==> src/rtl/r_chan_unpack.sv <==
// r_chan_unpack: pops packed R beats from the read-side FIFO into a 2-entry skid buffer and presents them as AXI R.
module r_chan_unpack #(
  parameter int ID_W   = 8,
  parameter int DATA_W = 32,
  parameter int PKT_W  = ID_W + DATA_W + 3
) (
  input  logic              rclk,
  input  logic              rrst,
  input  logic [PKT_W-1:0]  fifo_rdata,
  input  logic              fifo_rempty,
  output logic              fifo_rpop,
  output logic [ID_W-1:0]   RID,
  output logic [DATA_W-1:0] RDATA,
  output logic [1:0]        RRESP,
  output logic              RLAST,
  output logic              RVALID,
  input  logic              RREADY,
  output logic [8:0]        beat_cnt,
  output logic              err_burst,
  output logic              err_resp,
  input  logic              err_clr
);
  typedef enum logic [1:0] {EMPTY = 2'd0, ONE = 2'd1, TWO = 2'd2} state_t;
  state_t           state_q, state_d;
  logic [PKT_W-1:0] slot0_q, slot0_d, slot1_q, slot1_d;
  logic [8:0]       beat_cnt_q, beat_cnt_d;
  logic             err_burst_q, err_burst_d, err_resp_q, err_resp_d;
  logic             pop, deq, wrap;
  assign RVALID    = state_q != EMPTY;
  assign RLAST     = slot0_q[0];
  assign RRESP     = slot0_q[2:1];
  assign RDATA     = slot0_q[DATA_W+2:3];
  assign RID       = slot0_q[PKT_W-1:DATA_W+3];
  assign fifo_rpop = pop;
  assign beat_cnt  = beat_cnt_q;
  assign err_burst = err_burst_q;
  assign err_resp  = err_resp_q;
  always_comb begin
    pop         = !fifo_rempty && state_q != TWO && !rrst;
    deq         = RVALID && RREADY;
    wrap        = deq && !slot0_q[0] && beat_cnt_q == 9'd255;
    state_d     = state_q == EMPTY ? (pop ? ONE : EMPTY)
                : state_q == ONE   ? ((pop && !deq) ? TWO : (!pop && deq) ? EMPTY : ONE)
                : (deq ? ONE : TWO);
    // slot0 is always the head: refill it from the FIFO or shift slot1 forward
    slot0_d     = (pop && (state_q == EMPTY || deq)) ? fifo_rdata
                : (deq && state_q == TWO) ? slot1_q : slot0_q;
    slot1_d     = (pop && !deq && state_q == ONE) ? fifo_rdata : slot1_q;
    beat_cnt_d  = !deq ? beat_cnt_q : (slot0_q[0] || wrap) ? 9'd0 : beat_cnt_q + 9'd1;
    err_burst_d = wrap ? 1'b1 : err_clr ? 1'b0 : err_burst_q;
    err_resp_d  = (deq && slot0_q[2]) ? 1'b1 : err_clr ? 1'b0 : err_resp_q;
  end
  always_ff @(posedge rclk) begin
    if (rrst) begin
      state_q     <= EMPTY;
      slot0_q     <= '0;
      slot1_q     <= '0;
      beat_cnt_q  <= '0;
      err_burst_q <= 1'b0;
      err_resp_q  <= 1'b0;
    end else begin
      state_q     <= state_d;
      slot0_q     <= slot0_d;
      slot1_q     <= slot1_d;
      beat_cnt_q  <= beat_cnt_d;
      err_burst_q <= err_burst_d;
      err_resp_q  <= err_resp_d;
    end
  end
endmodule

==> config.mk <==
export PLATFORM = ihp-sg13g2
export DESIGN_NAME = r_chan_unpack
export DESIGN_NICKNAME = d
export VERILOG_FILES = /design/src/rtl/r_chan_unpack.sv
export SDC_FILE = /design/constraint.sdc
export NUM_CORES = 1
export LEC_CHECK = 0
export ABC_AREA = 0
export BUFFER_PORTS_ARGS = -buffer_cell sg13g2_buf_1
export CORE_ASPECT_RATIO = 2
export CORE_MARGIN = 22
export CORE_UTILIZATION = 35
export DETAILED_ROUTE_END_ITERATION = 10
export GPL_ROUTABILITY_DRIVEN = 1
export MAX_ROUTING_LAYER = Metal4
export RECOVER_POWER = 50
export SLEW_MARGIN = 0
export SYNTH_ARGS = -nofsm -noshare
export SYNTH_HDL_FRONTEND = slang
export SYNTH_SLANG_ARGS = --single-unit
export TNS_END_PERCENT = 100
==> constraint.sdc <==
create_clock -name rclk -period 1.4 [get_ports rclk]
set_input_delay 0.28 -clock rclk [delete_from_list [all_inputs] [get_ports rclk]]
set_output_delay 0.28 -clock rclk [all_outputs]
set_load 0.01 [all_outputs]
## Yosys cells after proc, flatten, opt, wreduce, memory -nomap -nowiden

Cells that the tools add are included.

| storage, ports and cells | value |
|---|---|
| bits in registers | 99 |
| word-level logic and storage cells | 46 |
| output and inout port bits | 56 |

| cells by class | value |
|---|---|
| mux-type cells | 12 |
| equality and inequality tests | 4 |
| reductions and logical operators | 23 |
| add/subtract/negate cells | 1 |

Operators with widths:

| cell | number |
|---|---|
| $mux 43 | 2 |
| $logic_and 1x1->1 | 11 |
| $add 9x1->9 const B | 1 |
| $eq 9x8->1 const B | 1 |
| $mux 9 | 1 |
| $mux 2 | 4 |
| $reduce_bool 2->1 | 4 |
| $logic_not 1->1 | 5 |
| $mux 1 | 5 |
| $eq 2x1->1 const B | 1 |
| $eq 2x2->1 const B | 1 |
| $logic_not 2->1 | 1 |
| $logic_or 1x1->1 | 2 |
| $ne 2x2->1 const B | 1 |

## Logic depth before layout (Yosys ltp)

Gate-level depths: netlist (run 1).

| logic depth | value |
|---|---|
| depth in word-level cells | 9 |
| mapped depth | 8 |
| depth with buffers taken out | 4 |

## Worst setup path after synthesis (run 1)

OpenSTA, ideal clock, no wires.

| path | value |
|---|---|
| kind | input to register |
| start point | input port fifo_rempty |
| end point | register slot0_q[10] |
| buffers on the path | 4 |
| setup slack | 275 ps |
| data arrival time | 1008 ps |
| cell stages on the path | 8 |
| cells stage by stage | buf_8 -> or2_1 -> buf_2 -> a21o_1 -> buf_4 -> buf_4 -> a221oi_1 -> a21o_1 |

| between the ends | value |
|---|---|
| cells in the longest elaborated chain, start to end | 5 |

Ends and longest elaborated chain:

| what | RTL line | text |
|---|---|---|
| start: declaration | 10 | `input logic fifo_rempty,` |
| $logic_not 1->1 * | 39 | `pop = !fifo_rempty && state_q != TWO && !rrst;` |
| $logic_and 1x1->1 * (2 in a row) | 39 |  |
| $logic_and 1x1->1 * | 46 | `slot0_d = (pop && (state_q == EMPTY \|\| deq)) ? fifo_rdata` |
| $mux 43 or $reduce_bool 2->1 (tied branches) | n/a |  |
| end signal: assignment | 63 | `slot0_q <= slot0_d;` |
| end: declaration | 25 | `logic [PKT_W-1:0] slot0_q, slot0_d, slot1_q, slot1_d;` |

Every way passes the cells marked *; elsewhere a longest branch is shown, timed or not.
A chain may end at the register's enable or synchronous reset.

## Worst setup path in the final report (run 1)

| path | value |
|---|---|
| start point | register state_q[0] |
| end point | register slot1_q[27] |

| between the ends | value |
|---|---|
| cells in the longest elaborated chain, start to end | 5 |

Ends and longest elaborated chain:

| what | RTL line | text |
|---|---|---|
| start: declaration | 24 | `state_t state_q, state_d;` |
| start signal: assignment | 62 | `state_q <= state_d;` |
| $ne 2x2->1 or $reduce_bool 2->1 (tied branches) | 39, 29 |  |
| $logic_and 1x1->1, on equally long branches | 39, 40 |  |
| $logic_and 1x1->1 or $logic_not 1->1 (tied branches) | n/a |  |
| $logic_and 1x1->1 | 48 | `slot1_d = (pop && !deq && state_q == ONE) ? fifo_rdata : slot1_q;` |
| $logic_and 1x1->1 * | 48 |  |
| end signal: assignment | 64 | `slot1_q <= slot1_d;` |
| end: declaration | 25 |  |

Marked as above.

==> results.yml, run 1 <==
status:
  status: "complete, but fails checks"
  violations: "max-fanout violations"
global_routing:
  grt_pass1_vias: 4383
  use_metal3: 0.09617
  grt_pass1_wl_um: 29260
  grt.overflow.total: 0
  use_metal4: 0.0004287
  grt_most_used_layer: "Metal2"
  track_usage: 0.08709
  antenna_found_initial: 0
  grt_max_degree: 17
  grtUsagemetal2: 0.1622
die:
  dieWidth_um: 157.2
  ios: 104
  rows: 59
  nWellTaps: 0
  die_h_um: 270.5
  dieArea_sq_um: 42520
  initial_core_util: 0.3567
  core_sq_um: 25160
hold_path:
  holdCritPathClass: "in -> reg"
cts:
  root_buffer: "buf_8"
  cts_tree: "built"
  clock-sinks: 99
  cts_buffers: 17
  ctsHoldBuffers: 0
  cts_buffer_depth: 2
  clkTransAtPathRegs_ns: 0.03
  htree_levels: 4
  clock_latency_ns: 0.30
worst_setup_path:
  critical_path_required_ns: 1.57
  arrival_ns: 1.47
  cp-end-kind: "flop"
  crit_fanout: 8
  crit_type: "reg -> reg"
  worst_setup_path_start_kind: "flop"
timing:
  fin_crit_ns: 1.302
  drv_fanout: 1
  final_max_slew_viol_count: 0
  hold_violations: 0
  clock_skew_ns: 0.004008
  max_freq_mhz: 768.0
  fin_setup_tns_ns: 0
  fin_crit_sh: 0.9301
  relSlewSlack: 0.8926
  worstMarginPinSlew_ns: 0.2694
  setup_viol_count_final: 0
  rsz0062_at_grt: "false"
detailed_routing:
  vias: 4232
  drc: 0
  antenna_left: 0
  wl_per_cell_um: 24.04
  routed_wl_um: 18900
  drtIter0Drc: 242
  viasPerCell: 5.384
  dr.pass1.iters: 6
logic_synthesis:
  syn_area_per_cell_sq_um: 16.93
  syn_area_sq_um: 8974
  yosysUniqueCellTypes: 30
  ys_ff_latch: 99
  ys_seq_area_frac: 0.5404
  ys_warn_count: 1
  synthCells: 530
cells_and_area:
  postLayoutCellArea_sq_um: 11360
  fill_cells: 1537
  multi_input_area_sq_um: 3224
  stdcell_count: 786
  utilization: 0.4514
  drive_gt1_frac: 0.06234
  fin_nets: 823
  num_antenna_cells: 0
  syn_to_final_growth_pct: 26.55
  seq_area_sq_um: 4852
power:
  ir_worst_vdd_uv: 7022
  p_leak_nw: 909.7
  total_power_mw: 7.041
  power_density_nw_per_um2: 620.0
place:
  portBuffers: 103
  dp.cells: 752
  routabilityCongestion: 0.6394
  placed_cell_area_sq_um: 10490
  place_hpwl_um: 15200
flow_run:
  maxCapViolations: 0
==> report_power, final <==
group / internal, mW / switching [mW]
combinational: 0.164 / 0.264
clock: 1.74 / 0.877
sequential: 3.96 / 0.0350
==> cell usage in the layout (no fill, tap or decap), drive strengths merged <==
cell type	n
nand2b	3
nand3b	1
inv	67
or3	1
buf	195
xnor2	7
nand3	3
nor2b	2
dfrbpq	99
and2	3
or4	1
tiehi	99
a21o	40
or2	3
a22oi	4
a21oi	51
a221oi	44
nor3	46
nor2	15
nand2	94
nand4	2
nor4	3
o21ai	3
==> cell usage after synthesis, drive strengths merged <==
| master | number | area share |
|---|---|---|
| or2 | 3 | 0.0030 |
| nand4 | 2 | 0.0024 |
| buf | 50 | 0.066 |
| nor2b | 2 | 0.0024 |
| xnor2 | 7 | 0.011 |
| nor3 | 46 | 0.047 |
| nor4 | 3 | 0.0036 |
| nand2b | 3 | 0.0030 |
| dfrbpq | 99 | 0.54 |
| nand3 | 3 | 0.0030 |
| nor2 | 15 | 0.013 |
| o21ai | 3 | 0.0030 |
| or4 | 1 | 0.0016 |
| a22oi | 4 | 0.0048 |
| nand2 | 94 | 0.076 |
| tiehi | 1 | 0.00081 |
| or3 | 1 | 0.0014 |
| and2 | 3 | 0.0030 |
| a21o | 40 | 0.057 |
| inv | 54 | 0.033 |
| a21oi | 51 | 0.052 |
| a221oi | 44 | 0.071 |
| nand3b | 1 | 0.0014 |
==> final timing paths <==
kind	startpoint	to	slack, ns	cells after the start
min reg2reg	slot1_q[19]	slot1_q[19]	0.30	2
max	state_q[0]	slot1_q[27]	0.1	7
max reg2reg	state_q[0]	slot1_q[27]	0.1	7
min	fifo_rdata[35]	slot1_q[35]	0.16	3
==> layout make-up <==
cell class,instances,share of cell area
tie cells,99,0.06327
clock buffers,17,0.06599
multi-input cells,326,0.2839
flip-flops and latches,99,0.4272
clock inverters,13,0.006231
inverters,54,0.02588
repair buffers,178,0.1275
==> cell families (layout without fill, tap and decap cells) <==
logic type / count (synthesis) / in the layout / synth area share
flops: 99 / 99 / 0.5404
other cells: 1 / 99 / 0.0008087
xor+xnor: 7 / 7 / 0.01132
buf+inv: 104 / 262 / 0.09867
compound gates: 142 / 142 / 0.1878
simple gates: 177 / 177 / 0.1609
==> repair_timing <==
| item | 4_1_cts | 5_1_grt |
|---|---|---|
| gates resized for setup | 2 | 6 |
| setup endpoints to repair | 1 | 17 |
| setup buffers | 2 | 2 |
==> metal layers <==
layer | vias up | routed length, um
Metal3 | 68 | 8424
Metal4 | 0 | 465
Metal2 | 1856 | 10010
Metal5 | - | 0
Metal1 | 2308 | -
==> metrics by stage <==
stage / hold slack [ns] / setup WS [ns]
floorplan: 0.2776 / 0.2754
global placement: 0.2873 / 0.02701
detailed placement: 0.2903 / 0.02281
CTS: 0.1431 / 0.008985
global route: 0.1469 / 0.005434
finish: 0.1574 / 0.09792
==> flip-flops by register name (all words and copies together), names as in the netlist <==
register / flops
slot0_q: 43
slot1_q: 43
beat_cnt: 9
state_q: 2
err_burst: 1
err_resp: 1
==> critical path: stages (launching register included) <==
cell and delay [ns]:
dfrbpq_1 0.24, buf_1 0.14, nand2b_1 0.11, nor3_1 0.18
buf_2 0.18, buf_2 0.15, nand2_1 0.07, a21oi_1 0.08
(Power assumes the default switching activity.)
==> run 2, diff against run 1 <==
Settings changed: ABC_CLOCK_PERIOD_IN_PS from default to 1400, CORE_ASPECT_RATIO 2 to default, GPL_TIMING_DRIVEN from default to 0.
==> results.yml, run 2 (synthesis gave the netlist of run 1 again) <==
place:
  portBuffers: 101
  placed_cell_area_sq_um: 10730
  place_hpwl_um: 15980
  routabilityCongestion: 0.6608
  dp.cells: 772
  post-place-ws_ns: -0.6809
cts:
  cts_buffers: 17
  cts_buffer_depth: 2
  clkTransAtPathRegs_ns: 0.03
  ctsHoldBuffers: 0
  clock-sinks: 99
  clock_latency_ns: 0.30
  root_buffer: "buf_8"
  cts_tree: "built"
  htree_levels: 4
power:
  p_leak_nw: 899.6
  p_clk_frac: 0.367
  p_int_mw: 5.920
  seqPwrFrac: 0.562
  total_power_mw: 7.111
  combPwrFrac: 0.071
  ir_worst_vdd_uv: 4913
  swShare: 0.1674
  p_switching_mw: 1.190
  power_density_nw_per_um2: 603.7
die:
  dieWidth_um: 204.1
  ios: 104
  core_sq_um: 25380
  nWellTaps: 0
  initial_core_util: 0.3536
  die_h_um: 204.1
  rows: 42
  dieArea_sq_um: 41670
timing:
  fin_crit_ns: 1.336
  worstMarginPinSlew_ns: 0.2825
  fin_crit_sh: 0.9540
  max_freq_mhz: 748.8
  holdWs_ns: 0.1565
  relSlewSlack: 0.8873
  fin_setup_tns_ns: 0
  drv_fanout: 1
  clock_skew_ns: 0.002384
  final_max_slew_viol_count: 0
  setup_viol_count_final: 0
  worst_slack_ns: 0.06445
  hold_violations: 0
worst_setup_path:
  worst_setup_path_start_kind: "flop"
  path_delay_family: "buffers and inverters"
  cpMostUsedCell: "buf_8"
  crit_fanout: 8
  worst-path-buf-inv: 6
  cpPeakStageDelay_ns: 0.22
  crit_type: "reg -> reg"
  arrival_ns: 1.52
  worstPathCellList: "buf_8 > buf_8 > inv_2 > nand4_1 > buf_4 > buf_16 > buf_1 > a221oi_1 > a21o_1"
  cp_slowest_cell: "a221oi_1"
  cp-end-kind: "flop"
  critical_path_required_ns: 1.59
cells_and_area:
  fill_cells: 1563
  drive_gt1_frac: 0.09777
  stdcell_count: 808
  fin_nets: 845
  seq_area_sq_um: 4854
  multi_input_area_sq_um: 3233
  postLayoutCellArea_sq_um: 11780
  syn_to_final_growth_pct: 31.26
  final_common_cell: "buf_1"
  num_antenna_cells: 0
  final_cell_mix: "buf_1, tiehi, dfrbpq_1, nand2_1, inv_1"
  utilization: 0.4642
detailed_routing:
  routed_wl_um: 20150
  antenna_left: 0
  drc: 0
  viasPerCell: 5.266
  vias: 4255
  drtIter0Drc: 201
  dr.pass1.iters: 4
  wl_per_cell_um: 24.94
global_routing:
  grt_max_degree: 17
  antenna_found_initial: 0
  grt.overflow.total: 0
  grt_pass1_wl_um: 30730
  grt_pass1_vias: 4516
  track_usage: 0.09167
status:
  status: "complete, but fails checks"
  violations: "max-fanout violations"
flow_run:
  maxCapViolations: 0
hold_path:
  holdCritPathClass: "in -> reg"
-- run 2: changes by cell type in the layout (fill, tap and decap cells not counted), sizes merged --
cell  delta
buf     +22
-- run 2: worst register-to-register path: cells and delay by family (launching register included) --
kind                   cells  stage delay (ns)
buffers and inverters      6             0.54
and+or+nand+nor            1             0.16
DFF                        1             0.18
AOI/OAI and AO/OA          2             0.33
-- run 2: final timing paths --
| path | startpoint | to | slack [ns] | cells after the start |
|---|---|---|---|---|
| worst max register to register | state_q[0] | slot0_q[3] | 0.06 | 9 |
| worst min-delay path | fifo_rdata[33] | slot1_q[33] | 0.16 | 3 |
| worst min register to register | slot1_q[23] | slot1_q[23] | 0.30 | 2 |
| worst max-delay path | state_q[0] | slot0_q[3] | 0.06 | 9 |
-- run 2: area by class of cell --
| cell class | instances | area share |
|---|---|---|
| multi-input cells | 326 | 0.2745 |
| clock inverters | 13 | 0.006007 |
| tie cells | 99 | 0.06100 |
| inverters | 54 | 0.02526 |
| plain buffers | 48 | 0.04883 |
| clock buffers | 17 | 0.06362 |
| flip-flops and latches | 99 | 0.4120 |
| repair buffers | 152 | 0.1087 |
-- run 2: power by group through the flow --
stage	Combinational, mW	Clock [mW]	Sequential (mW)
finish	0.505	2.61	4.00
global route	0.564	2.80	4.00
CTS	0.498	2.68	3.99
detailed placement	0.472	0	4.03
global placement	0.443	0	4.03
floorplan	0.259	0	4.04
-- run 2: layer usage --
metal	part of all wire	wire length [um]	GRT usage	up-vias
Metal1	-	-	-	2349
Metal2	0.52	10540	0.1600	1853
Metal3	0.46	9266	0.1093	53
Metal4	0.017	341	0.0006382	0
Metal5	0	0	-	-
-- run 2: what timing repair did --
action | in CTS | in global routing
gates resized for setup | 29 | 15
endpoints found under the setup margin | 69 | 61
pin swaps | 5 | 3
setup buffers | 6 | 2
